### src/rtl/strip_pingpong_sched.sv
// Ping-pong strip buffer scheduler: tracks buffer fill state, issues one DDR write
// command per full strip and sequences the beat reads that drain it.
module strip_pingpong_sched #(
    parameter int unsigned       BEATS_PER_STRIP = 960,
    parameter int unsigned       BEAT_BYTES      = 64,
    parameter int unsigned       FRAME_STRIPS    = 45,
    parameter int unsigned       ADDR_W          = 32,
    parameter logic [ADDR_W-1:0] BASE_ADDR       = '0
) (
    input  logic              clk_266,
    input  logic              rst_266,
    input  logic              wr_done,
    output logic              wr_sel,
    output logic              wr_stall,
    output logic              cmd_valid,
    input  logic              cmd_ready,
    output logic [ADDR_W-1:0] cmd_addr,
    output logic [15:0]       cmd_len,
    input  logic              beat_ready,
    output logic              rd_en,
    output logic              rd_buf,
    output logic [9:0]        rd_beat,
    output logic              rd_last,
    output logic              strip_done,
    output logic              frame_done,
    output logic              overflow
);

    localparam int unsigned       IDX_W       = (FRAME_STRIPS > 1) ? $clog2(FRAME_STRIPS) : 1;
    localparam logic [9:0]        LAST_BEAT   = 10'(BEATS_PER_STRIP - 1);
    localparam logic [IDX_W-1:0]  LAST_STRIP  = IDX_W'(FRAME_STRIPS - 1);
    localparam logic [ADDR_W-1:0] STRIP_BYTES = ADDR_W'(BEATS_PER_STRIP * BEAT_BYTES);

    typedef enum logic [1:0] {IDLE, CMD, DATA, DONE} state_t;

    state_t           state;
    logic [1:0]       full;
    logic [1:0]       full_next;
    logic [IDX_W-1:0] strip_idx;

    assign wr_stall = full[wr_sel];
    assign cmd_len  = 16'(BEATS_PER_STRIP);

    always_comb begin
        rd_en   = (state == DATA) && beat_ready;
        rd_last = rd_en && (rd_beat == LAST_BEAT);
    end

    // A set is qualified by the pre-clear full bit, so a fill landing on the buffer
    // being freed this cycle is still an overflow.
    always_comb begin
        full_next = full;
        if (state == DONE)
            full_next[rd_buf] = 1'b0;
        if (wr_done && !full[wr_sel])
            full_next[wr_sel] = 1'b1;
    end

    always_ff @(posedge clk_266 or negedge rst_266) begin
        if (!rst_266) begin
            state      <= IDLE;
            full       <= '0;
            wr_sel     <= 1'b0;
            rd_buf     <= 1'b0;
            cmd_valid  <= 1'b0;
            cmd_addr   <= BASE_ADDR;
            rd_beat    <= '0;
            strip_done <= 1'b0;
            frame_done <= 1'b0;
            overflow   <= 1'b0;
            strip_idx  <= '0;
        end else begin
            strip_done <= 1'b0;
            frame_done <= 1'b0;
            full       <= full_next;
            if (wr_done) begin
                if (full[wr_sel])
                    overflow <= 1'b1;
                else
                    wr_sel <= ~wr_sel;
            end

            case (state)
                IDLE: begin
                    if (full[rd_buf]) begin
                        state     <= CMD;
                        cmd_valid <= 1'b1;
                    end
                end
                CMD: begin
                    if (cmd_valid && cmd_ready) begin
                        state     <= DATA;
                        cmd_valid <= 1'b0;
                        rd_beat   <= '0;
                    end
                end
                DATA: begin
                    if (rd_en) begin
                        if (rd_last) begin
                            rd_beat    <= '0;
                            state      <= DONE;
                            strip_done <= 1'b1;
                            frame_done <= (strip_idx == LAST_STRIP);
                        end else begin
                            rd_beat <= rd_beat + 1'b1;
                        end
                    end
                end
                DONE: begin
                    rd_buf <= ~rd_buf;
                    state  <= IDLE;
                    if (strip_idx == LAST_STRIP) begin
                        strip_idx <= '0;
                        cmd_addr  <= BASE_ADDR;
                    end else begin
                        strip_idx <= strip_idx + 1'b1;
                        cmd_addr  <= cmd_addr + STRIP_BYTES;
                    end
                end
                default: state <= IDLE;
            endcase
        end
    end

endmodule

### config.mk
export PLATFORM = ihp-sg13g2
export DESIGN_NAME = strip_pingpong_sched
export DESIGN_NICKNAME = d
export VERILOG_FILES = /design/src/rtl/strip_pingpong_sched.sv
export SDC_FILE = /design/constraint.sdc
export NUM_CORES = 1
export LEC_CHECK = 0
export BUFFER_PORTS_ARGS = -buffer_cell sg13g2_buf_2
export CORE_UTILIZATION = 55
export CTS_BUF_LIST = sg13g2_buf_8
export DETAILED_ROUTE_END_ITERATION = 8
export PLACE_DENSITY = 0.83
export SYNTH_ARGS = -nofsm -noshare
export SYNTH_HDL_FRONTEND = slang
export SYNTH_SLANG_ARGS = --single-unit
### constraint.sdc
create_clock -name clk_266 -period 1.2 [get_ports clk_266]
set_input_delay 0.24 -clock clk_266 [delete_from_list [all_inputs] [get_ports clk_266]]
set_output_delay 0.24 -clock clk_266 [all_outputs]
set_load 0.02 [all_outputs]
# After elaboration in Yosys (flattened, before gate mapping)
# Index checks and enable logic that the tools add are counted.
[totals]
ff_bits = 58
output_inout_bits = 67
word_cells = 78
[classes]
addsub = 3
n_lt_le_gt_ge = 4
eq_ne = 9
n_mux = 30
bitwise = 6
n_reduce_logical = 15
[op_table]
columns = ["op", "n"]
rows = [
  ["32-bit by 16-bit adder with 32-bit output (second input constant)", 1],
  ["32-bit two-way mux", 1],
  ["10-bit two-way mux", 3],
  ["10-bit case mux with 2 select lines", 1],
  ["1-bit two-way mux", 14],
  ["2-bit two-way mux", 6],
  ["10-bit by 1-bit adder with 10-bit output (second input constant)", 1],
  ["10-bit equality test (second input constant)", 1],
  ["2-bit != test (second input constant)", 4],
  ["2-bit case mux with 4 select lines", 1],
  ["6-bit by 1-bit adder with 6-bit output (second input constant)", 1],
  ["6-bit equality test (second input constant)", 1],
  ["1-bit logical AND", 6],
  ["6-bit two-way mux", 1],
  ["3-bit AND reduction", 2],
  ["2-bit equality test (second input constant)", 2],
  ["1-bit by 2-bit less-than comparator with 1-bit output (second input constant)", 2],
  ["2-bit AND reduction", 2],
  ["4-bit AND reduction", 1],
  ["2-bit nonzero test", 2],
  ["1-bit NOT", 3],
  ["2-bit AND", 1],
  ["1-bit demux with 1-bit select", 2],
  ["2-bit by 1-bit equality test with 1-bit output (second input constant)", 1],
  ["other kinds (6)", 7],
]

# Longest topological paths before layout
# Gate-level depths: netlist of the first run.
[logic_depth]
word_depth = 9
mapped_depth = 6

# Least setup slack after synthesis of the first run
# No wires, ideal clock.
[synth_path]
kind = "register to register"
from = "register state[1]"
to = "register frame_done"
setup_time_ns = 0.120
arrival_ns = 1.035
required_ns = 1.080
path_slack_ns = 0.045
stages_incl_launch_ff = 7
path_buffers = 2
cell_sequence = "dfrbpq_1 -> buf_8 -> nand3b_1 -> buf_2 -> or3_1 -> nor3_1 -> and2_1"
[synth_between]
elab_chain_cells = 6
[synth_rtl]
columns = ["item", "line_no", "rtl"]
rows = [
  ["from (decl)", "36", "state_t state;"],
  ["from (signal assigned)", "61", "state <= IDLE;"],
  ["from (signal assigned)", "86", "state <= CMD;"],
  ["from (signal assigned)", "92", "state <= DATA;"],
  ["2-bit equality test", "45", "rd_en = (state == DATA) && beat_ready;"],
  ["1-bit logical AND", "45", ""],
  ["1-bit logical AND", "46", "rd_last = rd_en && (rd_beat == LAST_BEAT);"],
  ["via rd_last", "23", "output logic rd_last,"],
  ["1-bit two-way mux", "99", "if (rd_last) begin"],
  ["1-bit two-way mux", "98", "if (rd_en) begin"],
  ["1-bit two-way mux", "83", "case (state)"],
  ["to (signal assigned)", "103", "frame_done <= (strip_idx == LAST_STRIP);"],
  ["to (decl)", "25", "output logic frame_done,"],
]
# The timed path passes the listed nets, and every way through them passes these cells.
# A chain may end at the register's enable or synchronous reset.

# Final worst setup path of the first run
[layout_path]
from = "register state[0]"
to = "output port rd_last"
[layout_between]
elab_chain_cells = 3
[layout_rtl]
columns = ["item", "line_no"]
rows = [
  ["2-bit equality test", "45"],
  ["1-bit logical AND", "45"],
  ["1-bit logical AND", "46"],
  ["to (decl)", "23"],
]
# No other way between the ends.

==> results of run 1 <==
per-stage QoR:
step	std cells	worst slack [ns]
5_1_grt	355	-0.0208
6_report	355	0.0622
3_3_place_gp	341	0.104
2_1_floorplan	306	0.0452
3_5_place_dp	341	0.0372
4_1_cts	353	0.00426
cell families after synthesis:
group | after synthesis | synth area share, %
other cells | 2 | 0.320
xor+xnor | 14 | 4.48
flops | 46 | 49.6
mux | 5 | 2.00
buf+inv | 51 | 8.43
compound gates | 48 | 10.4
simple gates | 114 | 24.7
timing repair:
action | in CTS | in global routing
setup buffers | 1 | 2
pin swaps | 1 | 4
gates resized for setup | 2 | 6
hold endpoints to repair | 0 | 0
setup endpoints to repair | 1 | 1
registers in the layout, summed over array words and instances, names as in the netlist:
register / flops
cmd_addr: 20
cmd_valid: 1
frame_done: 1
full: 2
overflow: 1
rd_beat: 10
rd_buf: 1
state: 2
strip_done: 1
strip_idx: 6
wr_sel: 1
final cells by class:
type | instances | area [sq um]
Clock inverter | 2 | 10.9
Sequential cell | 46 | 2260
Clock buffer | 9 | 212
Timing Repair Buffer | 75 | 630
Tie cell | 28 | 203
Multi-Input combinational cell | 181 | 1900
Fill cell | 395 | 2550
Inverter | 14 | 76.2
critical path, stage by stage (launching register included):
cell and delay, ns:
dfrbpq_2 0.19, nand3b_1 0.13, or3_1 0.19, nor3_2 0.09, buf_2 0.12
Yosys cell counts, drive strengths merged (7+ instances only):
cell type	number
dfrbpq	46
buf	37
o21ai	21
nor2	20
a21oi	17
nand2	16
nand3	15
inv	14
nand4	13
and2	9
xnor2	9
nor3	8
a21o	7
where the power goes:
part / switching, W / internal, W / total (W)
Clock: 0.000372 / 0.000555 / 0.000927
Sequential: 0.00000382 / 0.00206 / 0.00206
Combinational: 0.0000648 / 0.0000115 / 0.0000763
per-layer routing:
metal	GRT usage, %	share of wire (%)	wire length (microns)	vias up
Metal2	20.7	54	4660	972
Metal1	-	-	-	1110
Metal4	0.151	2.7	235	4
Metal5	0	0.047	4	-
Metal3	11.0	43	3670	67
worst max-delay path by stage:
stage / endpoint / slack [ns] / cells past startpoint
6_report: rd_last / 0.06 / 4
5_1_grt: rd_last / -0.02 / 4
4_1_cts: rd_last / 0.004 / 4
3_5_place_dp: rd_beat[8] / 0.04 / 6
3_3_place_gp: rd_beat[8] / 0.10 / 6
2_1_floorplan: frame_done / 0.05 / 6
==> results.json, run 1 <==
{
  "grt_max_degree": 9,
  "crit_type": "flip-flop to output port",
  "die-area_sq_um": 15800,
  "drv_slew": 0,
  "gr-total-overflow": 0,
  "slew_headroom_pct": 87.3,
  "period_share_pct": 94.8,
  "drv_fanout": 0,
  "postCtsHoldBufs": 0,
  "ys_ff_latch": 46,
  "drc": 0,
  "grtUsageTotal_pct": 7.65,
  "clock-root-buffer": "buf_8",
  "initial_core_util_pct": 57.9,
  "cts_buffers": 9,
  "die_h_microns": 126,
  "setup_tns_ns": 0,
  "antenna_found_initial": 0,
  "cts-htree-levels": 3,
  "yosys.area.top_type": "dfrbpq_1",
  "r2r_end": "cmd_addr[28]",
  "maxCapViolCount": 0,
  "rrSetupSlack_ns": 0.11,
  "nWellTaps": 0,
  "clkTransAtPathRegs_ns": 0.03,
  "worstMarginPinSlew_ns": 0.318,
  "vias_per_cell": 6.06,
  "ant_nets": 0,
  "final_common_cell": "buf_2",
  "worstSetupEndpointType": "output port",
  "clock_latency_ns": 0.17,
  "gp_congestion": 0.523,
  "antennaDiodeCount": 0,
  "hold_start": "wr_done",
  "rsz0062_at_grt": "true",
  "core_sq_um": 7850,
  "status": "completed",
  "dr.pass1.iters": 4,
  "dr.first_iter.drc_count": 92,
  "min_period_ns": 1.14,
  "io_buffers": 43,
  "wl_mm": 8.57,
  "critPathMaxFanout": 3,
  "num_rows": 23,
  "cp-startpoint": "state[0]",
  "max_freq_mhz": 879,
  "p_total_w": 0.00306,
  "synth-main-ff-cell": "dfrbpq_1",
  "hold_viol_final": 0,
  "grt_pass1_vias": 2112,
  "io_pins": 72,
  "post-route-util_pct": 67.5,
  "clkSinkCount": 46,
  "grt_pass1_wl_mm": 13.6,
  "hold_end": "overflow",
  "syn_area_sq_um": 4540,
  "ys_top_cells_by_area": "dfrbpq_1, buf_1, o21ai_1, a21oi_1, nand4_1",
  "layout_common_cells": "buf_2, dfrbpq_1, buf_1",
  "ir_worst_vdd_mv": 3.59,
  "finClkSkew_ns": 0.00186,
  "synthToLayoutAreaGrowth_pct": 16.6,
  "place_area_sq_um": 5030,
  "die_w_microns": 126,
  "synth.top_cell.area_share_pct": 49.6,
  "p_leak_nw": 187,
  "dp_hpwl_mm": 6.71,
  "vias": 2153,
  "critical_path_required_ns": 0.96,
  "drive_gt1_share_pct": 18.9,
  "fin_nets": 360,
  "hold_path_depth": 2,
  "regToRegStartpoint": "state[0]",
  "clockBufferDepth": 2,
  "synth.distinct_cells": 33,
  "yosys_warnings": 1,
  "avgSynthCellArea_sq_um": 16.2,
  "syn_inst": 280,
  "cts_tree": "built",
  "r2r_cells": 7,
  "hp-class": "input pin to flip-flop",
  "holdWs_ns": 0.281,
  "pwr_density_cell_nw_per_um2": 579,
  "final_area_sq_um": 5290,
  "setup_violations": 0,
  "worst_setup_path_start_kind": "flip-flop",
  "arrival_ns": 0.90,
  "route.detailed.wl_per_inst_microns": 24.1,
  "seq_area_frac_synth_pct": 49.6
}
Power figures use the tool's default switching activity.
==> run 2, diff against run 1 <==
--- a/config.mk
+++ b/config.mk
@@ -5,7 +5,7 @@
 export SDC_FILE = /design/constraint.sdc
 export NUM_CORES = 1
 export LEC_CHECK = 0
-export BUFFER_PORTS_ARGS = -buffer_cell sg13g2_buf_2
+export BUFFER_PORTS_ARGS = -buffer_cell sg13g2_buf_4
 export CORE_UTILIZATION = 55
 export CTS_BUF_LIST = sg13g2_buf_8
 export DETAILED_ROUTE_END_ITERATION = 8
==> results.json, run 2 (synthesis gave the netlist of run 1 again) <==
{
  "worstMarginPinSlew_ns": 0.333,
  "antennaDiodeCount": 0,
  "dp_hpwl_mm": 6.76,
  "rrSetupSlack_ns": 0.10,
  "largest_reg_flops": 20,
  "rsz0062_at_grt": "false",
  "finClkSkew_ns": 0.00313,
  "vias_per_cell": 5.99,
  "regMostFlops": "cmd_addr",
  "critPathMaxFanout": 6,
  "clkTransAtPathRegs_ns": 0.03,
  "dr.first_iter.drc_count": 102,
  "setup_violations": 0,
  "route.detailed.wl_per_inst_microns": 24.2,
  "worstSetupEndpointType": "output port",
  "holdWs_ns": 0.262,
  "worst_setup_path_start_kind": "flip-flop",
  "n_fill_cell": 368,
  "slew_headroom_pct": 86.7,
  "vias": 2174,
  "drv_fanout": 0,
  "fin_nets": 368,
  "die-area_sq_um": 15800,
  "maxCapViolCount": 0,
  "grt_pass1_vias": 2164,
  "status": "completed",
  "clkSinkCount": 46,
  "max_freq_mhz": 868,
  "grt_max_degree": 9,
  "critical_path_required_ns": 0.96,
  "clock_latency_ns": 0.17,
  "r2r_end": "rd_beat[8]",
  "io_pins": 72,
  "grt_pass1_wl_mm": 13.9,
  "core_sq_um": 7850,
  "drv_slew": 0,
  "grtUsageTotal_pct": 7.94,
  "hold_viol_final": 0,
  "clock-root-buffer": "buf_8",
  "post-route-util_pct": 71.5,
  "layout_common_cells": "buf_4, dfrbpq_1, buf_1",
  "arrival_ns": 0.91,
  "period_share_pct": 96.0,
  "ir_worst_vdd_mv": 4.04,
  "gr-total-overflow": 0,
  "cts-htree-levels": 3,
  "drc": 0,
  "crit_type": "flip-flop to output port",
  "dr.pass1.iters": 4,
  "crit_end": "rd_last",
  "initial_core_util_pct": 57.9,
  "hp-class": "input pin to flip-flop",
  "wl_mm": 8.79,
  "regToRegStartpoint": "state[0]",
  "die_h_microns": 126,
  "cts_tree": "built",
  "p_leak_nw": 175,
  "r2r_cells": 6,
  "min_period_ns": 1.15,
  "cts_buffers": 9,
  "ant_nets": 0,
  "synthToLayoutAreaGrowth_pct": 23.5,
  "postCtsHoldBufs": 0,
  "antenna_found_initial": 0,
  "num_rows": 23,
  "pwr_density_cell_nw_per_um2": 548,
  "top_regs": "cmd_addr (20), rd_beat (10), strip_idx (6)",
  "io_buffers": 43,
  "drive_gt1_share_pct": 19.3,
  "setup_tns_ns": 0,
  "gp_congestion": 0.523,
  "final_common_cell": "buf_4",
  "clockBufferDepth": 2,
  "die_w_microns": 126,
  "nWellTaps": 0,
  "cp-startpoint": "state[0]"
}
run 2: report_power, final:
part | total (W) | switching, W | internal, W
clock network | 0.000932 | 0.000376 | 0.000555
logic | 0.0000806 | 0.0000652 | 0.0000153
registers | 0.00206 | 0.00000365 | 0.00206
run 2: per-stage QoR:
stage | instances | power, W | area [sq um] | worst slack (ns)
2_1_floorplan | 306 | 0.00213 | 4730 | 0.0452
3_3_place_gp | 343 | 0.00215 | 5280 | 0.0879
3_5_place_dp | 343 | 0.00215 | 5280 | -0.0292
4_1_cts | 356 | 0.00309 | 5530 | 0.00161
5_1_grt | 363 | 0.00316 | 5610 | 0.00106
6_report | 363 | 0.00307 | 5610 | 0.0479
run 2: worst min-delay path by stage:
stage,from,slack [ns],cells past startpoint,end
global route,wr_done,0.25,2,overflow
detailed placement,overflow,0.28,1,overflow
finish,wr_done,0.26,2,overflow
CTS,wr_done,0.26,2,overflow
global placement,overflow,0.28,1,overflow
floorplan,strip_idx[4],0.27,1,strip_idx[4]
run 2: timing repair:
action                                  4_1_cts  5_1_grt
endpoints found under the setup margin        1       13
gates resized for setup                       3        7
hold endpoints to repair                      0        0
pin swaps                                     2        6
setup buffers                                 2        7
run 2: worst max-delay path: stages (launching register included):
cell and delay [ns]:
dfrbpq_2 0.20, nand3b_1 0.12, or3_1 0.20, nor3_2 0.09, buf_4 0.12
run 2: per-layer routing:
layer,vias to the layer above,GRT usage [%],routed length (microns)
Metal1,1123,-,-
Metal3,48,11.3,3710
Metal2,1001,21.7,4850
Metal5,-,0,7
Metal4,2,0.0604,218
run 2: layout make-up:
cell class              instances  area, sq um  area share [%]
flip-flops and latches         46         2260            40.3
inverters                      14         76.2            1.36
clock inverters                 2         10.9           0.194
clock buffers                   9          212            3.79
repair buffers                 83          934            16.7
tie cells                      28          203            3.62
multi-input cells             181         1910            34.0
==> run 3, diff against run 2 <==
--- a/config.mk
+++ b/config.mk
@@ -6,10 +6,10 @@
 export NUM_CORES = 1
 export LEC_CHECK = 0
 export BUFFER_PORTS_ARGS = -buffer_cell sg13g2_buf_4
-export CORE_UTILIZATION = 55
+export CORE_UTILIZATION = 40
 export CTS_BUF_LIST = sg13g2_buf_8
 export DETAILED_ROUTE_END_ITERATION = 8
-export PLACE_DENSITY = 0.83
+export REMOVE_ABC_BUFFERS = 1
 export SYNTH_ARGS = -nofsm -noshare
 export SYNTH_HDL_FRONTEND = slang
 export SYNTH_SLANG_ARGS = --single-unit
==> results.json, run 3 (synthesis gave the netlist of run 1 again) <==
{
  "setup_tns_ns": 0,
  "cts_tree": "built",
  "initial_core_util_pct": 41.9,
  "die_w_microns": 142,
  "placed_cells": 339,
  "io_buffers": 43,
  "final_common_cell": "buf_4",
  "metal3_usage_pct": 9.31,
  "critical_path_required_ns": 0.96,
  "drv_slew": 0,
  "route.detailed.wl_per_inst_microns": 23.3,
  "pwr_density_cell_nw_per_um2": 549,
  "hold_viol_final": 0,
  "gp_congestion": 0.522,
  "maxCapViolCount": 0,
  "ir_worst_vdd_mv": 5.98,
  "top_regs": "cmd_addr (20), rd_beat (10), strip_idx (6)",
  "fin_nets": 366,
  "hp-class": "input pin to flip-flop",
  "drive_gt1_share_pct": 19.1,
  "drc": 0,
  "dr.pass1.iters": 5,
  "critPathMaxFanout": 5,
  "worstSetupEndpointType": "output port",
  "setup_ws_ns": 0.0468,
  "antennaDiodeCount": 0,
  "regMostFlops": "cmd_addr",
  "die-area_sq_um": 20000,
  "setup_violations": 0,
  "die_h_microns": 142,
  "slew_headroom_pct": 89.4,
  "clockBufferDepth": 2,
  "layout_common_cells": "buf_4, dfrbpq_1, buf_1",
  "nWellTaps": 0,
  "multiInputGateArea_sq_um": 1910,
  "clock-root-buffer": "buf_8",
  "clkTransAtPathRegs_ns": 0.03,
  "vias": 2041,
  "crit_type": "flip-flop to output port",
  "n_fill_cell": 630,
  "max_freq_mhz": 867,
  "grt_pass1_wl_mm": 13.2,
  "worst_setup_path_start_kind": "flip-flop",
  "grt_pass1_vias": 2091,
  "gr-total-overflow": 0,
  "holdWs_ns": 0.265,
  "antenna_found_initial": 0,
  "fin_cells": 361,
  "rsz0062_at_grt": "true",
  "worstMarginPinSlew_ns": 0.265,
  "dr.first_iter.drc_count": 111,
  "postCtsHoldBufs": 0,
  "status": "completed",
  "cts-htree-levels": 3,
  "busiest_layer": "Metal2",
  "wl_mm": 8.43,
  "cts_buffers": 9,
  "largest_reg_flops": 20,
  "period_share_pct": 96.1,
  "use_metal2_pct": 14.6,
  "arrival_ns": 0.91,
  "clkSinkCount": 46,
  "finClkSkew_ns": 0.00394,
  "gr-usage-metal4_pct": 0,
  "rrSetupSlack_ns": 0.09,
  "p_leak_nw": 357,
  "synthToLayoutAreaGrowth_pct": 23.0,
  "io_pins": 72,
  "num_rows": 27,
  "grtUsageTotal_pct": 5.84,
  "clock_latency_ns": 0.17,
  "regArea_sq_um": 2260,
  "vias_per_cell": 5.65,
  "ant_nets": 0,
  "drv_fanout": 0,
  "grt_max_degree": 9,
  "dp_slack_ns": -0.00794,
  "p_total_w": 0.00307,
  "core_sq_um": 10800,
  "dp_hpwl_mm": 6.56,
  "min_period_ns": 1.15
}
==> run 3: cell count changes in the layout (fill, tap and decap cells not counted) <==
cell	change
buf_1	-4
nand2_1	+1
nand2_2	-1
buf_2	+3
dfrbpq_1	+2
buf_4	-1
dfrbpq_2	-2
==> run 3: final timing paths <==
path | start | to | cells after the start
min in group asynchronous | rst_266 | rd_beat[7] | 1
max reg2reg | cmd_addr[16] | cmd_addr[30] | 5
max in group asynchronous | rst_266 | cmd_addr[26] | 3
min | wr_done | overflow | 2
min reg2reg | overflow | overflow | 1
max | rd_beat[8] | rd_last | 4
==> run 3: area by class of cell <==
class                           instances  area share, %
Sequential cell                        46           40.4
Multi-Input combinational cell        181           34.1
Timing Repair Buffer                   81           16.4
Clock inverter                          2          0.195
Inverter                               14           1.36
Tie cell                               28           3.64
Clock buffer                            9           3.80
==> run 3: power breakdown <==
group	switching, W	internal, W
Combinational	0.0000641	0.0000141
Clock	0.000373	0.000556
Sequential	0.00000368	0.00206
==> run 3: stage by stage <==
step | cell area (sq um) | util, %
2_1_floorplan | 4420 | -
3_3_place_gp | 5250 | 48.5
3_5_place_dp | 5250 | 48.5
4_1_cts | 5490 | 50.7
5_1_grt | 5580 | 51.6
6_report | 5580 | 51.6
==> run 3: worst max-delay path: stages (launching register included) <==
cell and delay [ns]:
dfrbpq_1 0.23, and2_2 0.15, nand3_1 0.12, nor3_2 0.12
buf_4 0.13
==> run 3: routing by layer <==
layer	wire (microns)	vias up
Metal2	4550	919
Metal5	0	-
Metal3	3850	8
Metal1	-	1114
Metal4	24	0
==> run 3: repair_timing <==
action | in CTS | in global routing
pin swaps | 1 | 5
resized for setup | 4 | 3
setup endpoints to repair | 1 | 4
setup buffers | 0 | 12
